==> config.mk <==
export PLATFORM = asap7
export DESIGN_NAME = mux_nby1_reg
export DESIGN_NICKNAME = d
export VERILOG_FILES = /design/src/rtl/mux_nby1_reg.sv
export SDC_FILE = /design/constraint.sdc
export NUM_CORES = 1
export LEC_CHECK = 0
export ABC_AREA = 1
export BUFFER_PORTS_ARGS = -buffer_cell BUFx2_ASAP7_75t_R
export CAP_MARGIN = 15
export CELL_PAD_IN_SITES_DETAIL_PLACEMENT = 1
export CELL_PAD_IN_SITES_GLOBAL_PLACEMENT = 2
export CORE_ASPECT_RATIO = 1.4
export CORE_UTILIZATION = 25
export CORNER = WC
export CTS_BUF_LIST = BUFx4_ASAP7_75t_R BUFx8_ASAP7_75t_R
export DETAILED_ROUTE_END_ITERATION = 6
export HOLD_SLACK_MARGIN = 2.0
export PLACE_DENSITY = 0.81
export SYNTH_ARGS = -nofsm -noshare
export SYNTH_HDL_FRONTEND = slang
export SYNTH_SLANG_ARGS = --single-unit
==> constraint.sdc <==
# times in ps, capacitances in fF
create_clock -name Clk -period 250 [get_ports Clk]
set_clock_uncertainty 5 [all_clocks]
set_input_delay 25 -clock Clk [delete_from_list [all_inputs] [get_ports Clk]]
set_output_delay 25 -clock Clk [all_outputs]
set_load 2 [all_outputs]
==> src/rtl/mux_nby1_reg.sv <==
// ============================================================================
// mux_nby1_reg
// ----------------------------------------------------------------------------
// Purpose:
//   Parametrised N-channel, W-bit registered multiplexer. One of NCH input
//   words is selected and captured into a single output register. The output
//   register uses a valid/ready handshake with one cycle of latency, and
//   sustains one word per cycle. Along with each word, the module reports
//   which channel it came from. A sticky flag records any out-of-range select.
//
// Parameters:
//   WIDTH  bits per channel word
//   NCH    number of input channels (2..16)
//   SEL_W  select width, 2**SEL_W >= NCH
//
// Ports:
//   Clk       in   system clock, rising edge
//   Rst       in   asynchronous, active-high reset
//   I         in   channel words, channel k = I[k*WIDTH +: WIDTH]
//   S         in   channel select, sampled on load
//   InValid   in   I/S valid this cycle
//   InReady   out  combinational: !DValid | OutReady
//   DVal      out  registered selected word
//   DChan     out  channel index captured with DVal
//   DValid    out  DVal/DChan hold valid data
//   OutReady  in   consumer accepts DVal this cycle
//   ScanMode  in   (MUX_SCAN_EN only) 1 = internal counter picks the channel
//   SelErr    out  sticky: an out-of-range select was loaded
//
// Configuration:
//   MUX_SCAN_EN  When defined, adds the ScanMode port and an internal scan
//                counter that steps through the channels on each load.
// ============================================================================
module mux_nby1_reg #(
    parameter int WIDTH = 4,
    parameter int NCH   = 4,
    parameter int SEL_W = 2
) (
    input  logic                   Clk,
    input  logic                   Rst,
    input  logic [NCH*WIDTH-1:0]   I,
    input  logic [SEL_W-1:0]       S,
    input  logic                   InValid,
    output logic                   InReady,
    output logic [WIDTH-1:0]       DVal,
    output logic [SEL_W-1:0]       DChan,
    output logic                   DValid,
    input  logic                   OutReady,
`ifdef MUX_SCAN_EN
    input  logic                   ScanMode,
`endif
    output logic                   SelErr
);

    logic             load;
    logic [SEL_W-1:0] sel;
    logic [31:0]      sel_wide;
    logic             sel_bad;
    logic [WIDTH-1:0] word;

    // The output register can accept a new word when it is empty or when
    // its current word leaves this cycle. This path uses only register state
    // and OutReady, so I and S never reach InReady.
    assign InReady = !DValid || OutReady;
    assign load    = InValid && InReady;

`ifdef MUX_SCAN_EN
    logic [SEL_W-1:0] scan_cnt;

    // The scan counter steps through the channels on each load in scan
    // mode. It wraps at NCH-1, so it never produces an out-of-range select.
    // In normal mode it holds, so scanning resumes where it left off.
    always_ff @(posedge Clk or posedge Rst) begin
        if (Rst) begin
            scan_cnt <= '0;
        end else if (load && ScanMode) begin
            if (scan_cnt == SEL_W'(NCH - 1)) begin
                scan_cnt <= '0;
            end else begin
                scan_cnt <= scan_cnt + 1'b1;
            end
        end
    end

    assign sel = ScanMode ? scan_cnt : S;
`else
    assign sel = S;
`endif

    // Channel selection. An explicit compare loop is used here instead of a
    // variable part-select, so an out-of-range select never indexes past the
    // top of I. Such a select yields zero.
    always_comb begin
        word     = '0;
        sel_wide = 32'(sel);
        sel_bad  = (sel_wide >= 32'(NCH));
        for (int k = 0; k < NCH; k++) begin
            if (sel == SEL_W'(k)) begin
                word = I[k*WIDTH +: WIDTH];
            end
        end
    end

    // Output register. A load takes priority over a drain, so a simultaneous
    // drain and load replaces the word without a bubble. A drain alone only
    // clears DValid. DVal and DChan keep the last word so the consumer can
    // still inspect it afterwards.
    always_ff @(posedge Clk or posedge Rst) begin
        if (Rst) begin
            DVal   <= '0;
            DChan  <= '0;
            DValid <= 1'b0;
            SelErr <= 1'b0;
        end else if (load) begin
            DVal   <= word;
            DChan  <= sel;
            DValid <= 1'b1;
            if (sel_bad) begin
                SelErr <= 1'b1;
            end
        end else if (DValid && OutReady) begin
            DValid <= 1'b0;
        end
    end

endmodule

; ---- Word level (Yosys, flattened, before mapping)
; Index checks and enable logic that the tools add are counted.
; Widths: inputs -> output; s select.
[word_totals]
register_bits = 7
input_bits = 22
out_inout_bits = 9
word_cells = 18
[classes]
eq_ne = 3
muxes = 6
n_reduce_logical = 6
[op_table]
columns = cell, n
row1 = $mux 4, 4
row2 = $eq 2x2->1 const B, 2
row3 = $eq 2x1->1 const B, 1
row4 = $logic_and 1x1->1, 2
row5 = $logic_not 2->1, 1
row6 = $mux 1, 2
row7 = $reduce_bool 2->1, 1
row8 = $logic_not 1->1, 1
row9 = $logic_or 1x1->1, 1

; ---- Longest topological paths before layout
; Gate-level depths: netlist of run 1.
[logic_depth]
depth_word = 5
depth_mapped = 6

; ---- Worst setup path before layout of run 1
; Ideal clock, no wire load.
[synth_timing]
kind = register to register
startpoint = reg DValid
endpoint = reg DVal[0]
setup_time_ps = 36.9
t_arrival_ps = 223.0
t_required_ps = 208.1
setup_slack_ps = -14.8
stages_incl_launch_ff = 5
period_less_slack_ps = 264.8
cell_sequence = DFFASRHQNx1 -> OA21x2 -> BUFx3 -> OA21x2 -> AOI21x1
[synth_via]
elab_chain_cells = 3
[synth_lines]
columns = element, line_no
row1 = "start, declared", 47  ; output logic DValid,
row2 = "start signal, assigned", 112  ; DValid <= 1'b0;
row3 = "start signal, assigned", 117  ; DValid <= 1'b1;
row4 = "start signal, assigned", 122  ; DValid <= 1'b0;
row5 = $logic_not 1->1, 64  ; assign InReady = !DValid || OutReady;
row6 = $logic_or 1x1->1, 64
row7 = $logic_and 1x1->1, 65  ; assign load = InValid && InReady;
row8 = "end signal, assigned", 115  ; DVal <= word;
row9 = "end, declared", 45  ; output logic [WIDTH-1:0] DVal,
; Every way passes these cells.
; A chain may end at the register's enable or synchronous reset.

; ---- Final worst setup path of run 1
[layout_timing]
startpoint = reg DValid
endpoint = out DValid
; No word-level cell between the ends.

==> results of run 1 <==
[worst paths after layout]
kind	slack, ps	cells past startpoint	end
max in group asynchronous	192	4	DChan[0]
worst min register to register	98	3	DVal[2]
worst max register to register	-12	3	DVal[0]
worst min-delay path	8	3	DValid
worst max-delay path	-25	3	DValid
min in group asynchronous	24	4	DValid
[kinds of logic after synthesis]
kind of cell,after synthesis
AO/OA/AOI/OAI,13
flip-flops,7
other,2
AND/OR/NAND/NOR,29
buffers and inverters,17
[metal layers]
layer  vias to the layer above  routed length [um]  global-route usage (%)
M7                           -                   0                       0
M6                           0                   0                       0
M5                           0                  13                    2.83
M4                          17                  12                    1.21
M3                          33                  80                    7.85
M2                         302                  54                    5.84
M1                         284                   -                       -
[final cells by class]
type / count / area, um2 / share of cell area, %
inverters: 13 / 0.612 / 4.77
repair buffers: 38 / 2.99 / 23.3
clock buffers: 4 / 0.408 / 3.18
well taps: 50 / 1.46 / 11.4
flip-flops and latches: 7 / 2.65 / 20.7
tie cells: 8 / 0.350 / 2.72
multi-input cells: 42 / 4.37 / 34.1
[synthesized netlist by cell type (all sizes together)]
cell type	count	share of area (%)
TIEHI	1	0.52
AND3	3	3.1
OA21	4	4.9
OAI21	2	2.8
INV	13	7.3
TIELO	1	0.52
BUF	4	8.2
AOI21	4	5.6
AO21	3	3.1
NAND2	12	13
NAND3	4	7.7
DFFASRHQN	7	32
NOR2	10	11
[sequential cells by signal, summed over array words and instances, names as in the netlist]
name    count
DVal        4
DValid      1
DChan       2
[through the flow]
step	worst slack, ps	setup TNS (ps)	std cells
global placement	-8.05	-16.0	150
finish	-25.1	-75.2	162
detailed placement	-12.0	-27.0	150
CTS	-26.8	-78.1	159
global route	-32.8	-133	162
floorplan	-4.64	-9.28	74
[repair_timing]
item / in CTS / in global routing
setup buffers: 0 / 3
hold buffers: 5 / 0
resized for setup: 5 / 1
hold endpoints to repair: 10 / 0
endpoints found under the setup margin: 8 / 11
pin swaps: 1 / 2
[critical path, stage by stage, from the launching register on]
cell	delay [ps]
DFFASRHQNx1	98
INVx2	29
BUFx6f	30
BUFx6f	22
[power groups by stage]
stage / Clock (uW) / Combinational (uW) / Sequential, uW
after CTS: 31.3 / 33.9 / 28.4
after global routing: 32.5 / 37.7 / 28.3
final: 31.0 / 35.6 / 28.1
after floorplan: 0 / 23.3 / 28.6
after detailed placement: 0 / 31.9 / 28.8
after global placement: 0 / 31.7 / 28.8
[cell usage in the layout, fill, tap and decap left out]
cell type,instances
BUFx4,4
DFFASRHQNx1,7
NAND2x2,2
INVx2,3
TIEHIx1,7
NOR2x2,1
AOI21x1,4
BUFx2,35
NAND3x1,4
BUFx6f,3
TIELOx1,1
OA21x2,4
AND3x1,3
AO21x1,3
OAI21x1,2
NOR2x1,9
NAND2x1,10
INVx1,10
==> flow_metrics.tcl, run 1 <==
set metrics [dict create \
    vias 636 \
    rsz0062_at_grt "true" \
    grt-ovfl-total 0 \
    h-tree-depth 1 \
    hold_viol 0 \
    cts_tree "built" \
    synthXorXnorAreaFrac_pct 0 \
    worst-path-max-fanout 2 \
    die_w_um 6.89 \
    max_freq_mhz 3640 \
    clockBufferDepth 2 \
    synthAdderAreaFrac_pct 0 \
    grt_max_degree 11 \
    gp_congestion 0.485 \
    rr_startpoint "DValid" \
    drtAntennaViolNets 0 \
    portBuffers 29 \
    drc 0 \
    clk_pin_slew_ps 19 \
    p_per_area_mw_per_mm2 7370 \
    timing.final.crit_share_pct 110 \
    maxSlewHeadroom_pct 73.4 \
    cp.required_ps 220 \
    grt_pass1_wl_um 286 \
    yosys.area_share.simple_pct 35.3 \
    end_kind "output pin" \
    post-route-util_pct 39.6 \
    combPwrFrac_pct 37.6 \
    switching_share_pct 30.2 \
    fin_crit_ps 275 \
    hp-start "OutReady" \
    die_area_um2 60.9 \
    clk_latency_ps 65 \
    synth_cell_types 18 \
    final_cell_area_um2 12.8 \
    die_h_um 8.84 \
    startpoint_type "flip-flop" \
    routed_wl_um 160 \
    first_pass_iters 2 \
    worstSetupStartpoint "DValid" \
    p_leak_uw 0.110 \
    syn_inst 68 \
    wl_per_cell_um 0.988 \
    ys_warn_count 1 \
    synth.avg_cell_area_um2 0.123 \
    slew_viol_final 0 \
    p_seq_share_pct 29.7 \
    power_switching_uw 28.5 \
    status "complete, but fails checks" \
    fp-row-count 25 \
    start_util_pct 25.8 \
    clock_sinks 7 \
    viasPerCell 3.93 \
    drive_gt1_share_pct 46.4 \
    synth_seq_cells 7 \
    cap_violations 0 \
    violations "negative setup slack" \
    syn-cell-area_um2 8.35 \
    placed_area_um2 11.6 \
    synth_compound_area_share_pct 16.4 \
    first_iter_violations 3 \
    nets 135 \
    total_power_uw 94.6 \
    finalSetupViolCount 6 \
    power_frac_clock_pct 32.7 \
    worst_pin_slew_ps 85.3 \
    area_growth_pct 53.8 \
    antenna_cells 0 \
    synth-seq-area-share_pct 31.8 \
    synth_comb_area_leader "simple AND/OR/NAND/NOR gates" \
    hp-class "primary input to flip-flop" \
    dpl.hpwl_um 150 \
    critPathKind "flip-flop to output pin" \
    coreArea_um2 32.4 \
    worstPathArrival_ps 245 \
    cts-root-buf "BUFx4" \
    io_pins 31 \
    cts_buffers 3 \
    grt_pass1_vias 737 \
    groute.usage.overall_pct 3.63 \
    fillerInstances 246 \
    holdWs_ps 7.62 \
    setup_ws_ps -25.1 \
    intPower_uw 66.0 \
    max-vdd-ir-drop_mv 2.32 \
]
(Power assumes the default switching activity.)
==> run 2, diff against run 1 <==
==> constraint.sdc (replaced) <==
# times in ps, capacitances in fF
create_clock -name Clk -period 250 [get_ports Clk]
set_clock_uncertainty 5 [all_clocks]
set_input_delay 50 -clock Clk [delete_from_list [all_inputs] [get_ports Clk]]
set_output_delay 50 -clock Clk [all_outputs]
set_load 2 [all_outputs]
==> run 2 against run 1 <==
  * The run still ends with negative setup slack unresolved
  * Maximum frequency down 6.7%
  * Cell count up 3.1%
  * Core utilization up 1.0 points
  * Routed wire length up 11%
  * Design area up 2.6%
  * Clock power about the same
  * Global-route usage up 0.43 points
  * Hold slack better by 6.9 ps
  * Register-to-register slack worse by 16 ps
  * First-iteration DRC count down 33%
  * Count of clock-buffer cells in the layout unchanged
  * Critical path depth unchanged
  * Highest routed layer unchanged
==> flow_metrics.tcl, run 2 (synthesis gave the netlist of run 1 again) <==
set metrics [dict create \
    p_leak_uw 0.115 \
    grt_pass1_vias 784 \
    top_regs "DVal: 4 flops, DChan: 2 flops, DValid: 1 flops" \
    regArea_um2 2.65 \
    total_power_uw 98.6 \
    viasPerCell 4.04 \
    hp-class "primary input to flip-flop" \
    end_kind "output pin" \
    worst-path-max-fanout 3 \
    cts_tree "built" \
    nets 140 \
    worstPathArrival_ps 240 \
    multi_input_comb_area_um2 4.48 \
    routed_wl_um 178 \
    top_register "DVal" \
    first_pass_iters 2 \
    gp_congestion 0.485 \
    antenna_cells 0 \
    startpoint_type "flip-flop" \
    finalSetupViolCount 14 \
    h-tree-depth 1 \
    maxSlewHeadroom_pct 72.4 \
    first_iter_violations 2 \
    fillerInstances 243 \
    grt-ovfl-total 0 \
    drc 0 \
    slew_viol_final 0 \
    wl_m2_um 58 \
    groute.usage.overall_pct 4.06 \
    rsz0062_at_grt "true" \
    timing.final.crit_share_pct 118 \
    grt_pass1_wl_um 315 \
    p_per_area_mw_per_mm2 7480 \
    violations "negative setup slack" \
    start_util_pct 25.8 \
    fin_crit_ps 295 \
    cp.required_ps 195 \
    hold_viol 0 \
    placed_cells 152 \
    clk_pin_slew_ps 18 \
    die_area_um2 60.9 \
    coreArea_um2 32.4 \
    setup_ws_ps -44.7 \
    worst_pin_slew_ps 88.4 \
    max_freq_mhz 3390 \
    wl_m3_um 93 \
    cap_violations 0 \
    vias 674 \
    drive_gt1_share_pct 48.7 \
    die_w_um 6.89 \
    status "complete, but fails checks" \
    cts_buffers 3 \
    area_growth_pct 57.8 \
    cts-root-buf "BUFx4" \
    portBuffers 29 \
    final_common_cell "BUFx2" \
    largest_reg_flops 4 \
    max-vdd-ir-drop_mv 1.80 \
    stdcell_count 167 \
    wl_per_cell_um 1.07 \
    final_cell_mix "BUFx2 (35), INVx1 (10), NAND2x1 (10)" \
    drtAntennaViolNets 0 \
    die_h_um 8.84 \
    grt_max_degree 11 \
    clock_sinks 7 \
    clk_latency_ps 65 \
    io_pins 31 \
    critPathKind "flip-flop to output pin" \
    dpl.hpwl_um 152 \
    clockBufferDepth 2 \
    fp-row-count 25 \
    dr_wl_m4_um 11 \
]
run 2: critical path, stage by stage, from the launching register on:
cell and delay (ps):
DFFASRHQNx1 98, INVx2 30, NAND2x2 18, BUFx6f 28
run 2: repair_timing:
action / in CTS / in global routing
setup buffers: 8 / 1
pin swaps: 4 / 1
hold buffers: 1 / 0
setup endpoints to repair: 14 / 14
resized for setup: 8 / 0
cloned: 1 / 0
hold endpoints to repair: 7 / 0
run 2: report_power, final:
part	total (uW)	internal, uW	switching (uW)	leakage [uW]
Sequential	28.2	26.8	1.38	0.0175
Combinational	39.3	19.8	19.5	0.0910
Clock	31.1	22.2	8.83	0.00660
Total	98.6	68.8	29.7	0.115
run 2: through the flow:
step	TNS (ps)	hold WS (ps)	instance area, um2	setup slack (ps)	util [%]
after CTS	-279	14.7	13.1	-45.6	40.4
after detailed placement	-39.3	71.9	11.8	-12.6	36.3
after global placement	-31.1	71.6	11.8	-11.5	36.3
after floorplan	-9.28	39.5	8.73	-4.64	-
after global routing	-382	15.8	13.2	-53.5	40.6
final	-272	14.5	13.2	-44.7	40.6
run 2: metal layers:
layer	part of all wire, %	GRT usage (%)
M7	0	0
M6	0	0
M5	7.9	3.18
M4	6.2	1.14
M3	52	8.78
M2	33	6.69
run 2: path summary, 6_finish.rpt:
path                            startpoint       to  slack, ps  cells past startpoint
worst max-delay path                DValid  InReady        -45                      3
worst min-delay path                 I[13]  DVal[1]         14                      3
worst max register to register      DValid  DVal[0]        -28                      4
worst min register to register      DValid   DValid        118                      2
max in group asynchronous              Rst   DValid        192                      3
min in group asynchronous              Rst  DVal[0]         24                      3
run 2: final cells by class:
type	count	share of cell area, %
Clock buffer	4	3.10
Tie cell	8	2.65
Inverter	13	4.65
Sequential cell	7	20.1
Multi-Input combinational cell	43	34.0
Timing Repair Buffer	42	24.4
Tap cell	50	11.1
==> run 3, diff against run 2 <==
--- a/config.mk
+++ b/config.mk
@@ -7,7 +7,7 @@
 export LEC_CHECK = 0
 export ABC_AREA = 1
 export BUFFER_PORTS_ARGS = -buffer_cell BUFx2_ASAP7_75t_R
-export CAP_MARGIN = 15
+export CAP_MARGIN = 20
 export CELL_PAD_IN_SITES_DETAIL_PLACEMENT = 1
 export CELL_PAD_IN_SITES_GLOBAL_PLACEMENT = 2
 export CORE_ASPECT_RATIO = 1.4
==> constraint.sdc (replaced) <==
# times in ps, capacitances in fF
create_clock -name Clk -period 250 [get_ports Clk]
set_clock_uncertainty 5 [all_clocks]
set_input_delay 62.5 -clock Clk [delete_from_list [all_inputs] [get_ports Clk]]
set_output_delay 62.5 -clock Clk [all_outputs]
set_load 2 [all_outputs]
==> run 3 against run 2 <==
  * The run still ends with negative setup slack unresolved
  * Die area is the same
  * Flip-flop and latch count did not move
  * Via count increased by 1.2%
  * Routed wire length grew 6.2%
  * Sequential share of layout area decreased by 0.33 points
  * Sequential power is essentially flat
  * Critical endpoint unchanged
  * Largest cell class unchanged
  * Highest routed layer unchanged
==> flow_metrics.tcl, run 3 (synthesis gave the netlist of run 1 again) <==
set metrics [dict create \
    io_pins 31 \
    dpl.hpwl_um 155 \
    grt-ovfl-total 0 \
    routed_wl_um 189 \
    worst-path-max-fanout 3 \
    max-vdd-ir-drop_mv 2.27 \
    top_register "DVal" \
    rr_startpoint "DValid" \
    p_per_area_mw_per_mm2 7510 \
    max_freq_mhz 3240 \
    cts_buffers 3 \
    grt_pass1_vias 772 \
    drtAntennaViolNets 0 \
    die_w_um 6.89 \
    fin_crit_ps 309 \
    h-tree-depth 1 \
    drive_gt1_share_pct 50.0 \
    slew_viol_final 0 \
    portBuffers 29 \
    tns_ps -418 \
    die_h_um 8.84 \
    area_growth_pct 60.4 \
    first_iter_violations 2 \
    hp-class "primary input to asynchronous set/reset pin" \
    largest_reg_flops 4 \
    end_kind "output pin" \
    wl_per_cell_um 1.11 \
    fillerInstances 258 \
    hold_viol 0 \
    startpoint_type "flip-flop" \
    grt_max_degree 11 \
    ctsHoldBuffers 0 \
    m3_usage_pct 8.47 \
    worstPathArrival_ps 241 \
    gr-usage-m2_pct 5.91 \
    critPathKind "flip-flop to output pin" \
    grt-busiest-layer "M3" \
    clock_sinks 7 \
    cp.required_ps 183 \
    finalSetupViolCount 14 \
    cts-root-buf "BUFx4" \
    gp_congestion 0.500 \
    status "complete, but fails checks" \
    cap_violations 0 \
    grt_pass1_wl_um 303 \
    coreArea_um2 32.4 \
    start_util_pct 25.8 \
    timing.final.crit_share_pct 123 \
    worst_pin_slew_ps 93.2 \
    first_pass_iters 2 \
    holdWs_ps 10.6 \
    worstSetupStartpoint "DValid" \
    vias 682 \
    grtUsagem4_pct 1.41 \
    rsz0062_at_grt "true" \
    violations "negative setup slack" \
    groute.usage.overall_pct 3.92 \
    maxSlewHeadroom_pct 70.9 \
    clk_pin_slew_ps 18 \
    nets 143 \
    final_cell_mix "BUFx2 (38), INVx1 (10), NAND2x1 (10)" \
    drc 0 \
    fp-row-count 25 \
    p_leak_uw 0.118 \
    clockBufferDepth 2 \
    final_common_cell "BUFx2" \
    antenna_cells 0 \
    clk_latency_ps 65 \
    top_regs "DVal: 4 flops, DChan: 2 flops, DValid: 1 flops" \
    setup_ws_ps -58.6 \
    die_area_um2 60.9 \
    cts_tree "built" \
    viasPerCell 4.01 \
]
run 3: cell types whose count changed in the layout (fill, tap and decap cells not counted):
cell   delta
BUFx2     +3
run 3: stage by stage:
stage          area [um2]  util [%]  setup WS, ps  instances  total power (uW)
2_1_floorplan        8.73         -         -4.64         74              51.9
3_3_place_gp         11.8      36.3         -18.8        152              60.8
3_5_place_dp         11.8      36.3         -22.4        152              61.1
4_1_cts              12.9      39.9         -62.6        164              99.0
5_1_grt              13.4      41.3         -63.1        170               105
6_report             13.4      41.3         -58.6        170               101
run 3: worst max-delay path: stages (launching register included):
cell and delay [ps]:
DFFASRHQNx1 99, INVx2 29, NAND2x2 18, BUFx6f 29
run 3: what timing repair did:
action | CTS | global route
setup endpoints to repair | 14 | 14
resized for setup | 8 | 0
setup buffers | 8 | 5
pin swaps | 3 | 2
cloned | 0 | 1
run 3: cell type report:
| cell class | count | area [um2] | share of cell area [%] |
|---|---|---|---|
| flip-flops and latches | 7 | 2.65 | 19.8 |
| repair buffers | 45 | 3.44 | 25.7 |
| well taps | 50 | 1.46 | 10.9 |
| tie cells | 8 | 0.350 | 2.61 |
| multi-input cells | 43 | 4.48 | 33.4 |
| inverters | 13 | 0.612 | 4.57 |
| clock buffers | 4 | 0.408 | 3.05 |
run 3: final timing paths:
| kind | endpoint | slack (ps) | cells after the start |
|---|---|---|---|
| worst max-delay path | InReady | -59 | 3 |
| worst min-delay path | DVal[3] | 11 | 2 |
| worst max register to register | DVal[1] | -34 | 5 |
| worst min register to register | DValid | 116 | 2 |
| max in group asynchronous | DVal[1] | 205 | 2 |
| min in group Clk | DVal[1] | 26 | 3 |
run 3: routing by layer:
metal / wire (um) / part of all wire (%) / vias to the layer above
M4: 15 / 7.9 / 15
M3: 99 / 52 / 35
M7: 0 / 0 / -
M6: 0 / 0 / 0
M5: 14 / 7.4 / 0
M2: 59 / 31 / 330
M1: - / - / 302
run 3: report_power, final:
part	internal, uW	switching, uW	total [uW]
registers	26.8	1.40	28.2
logic	21.1	20.0	41.2
clock network	22.2	9.02	31.3
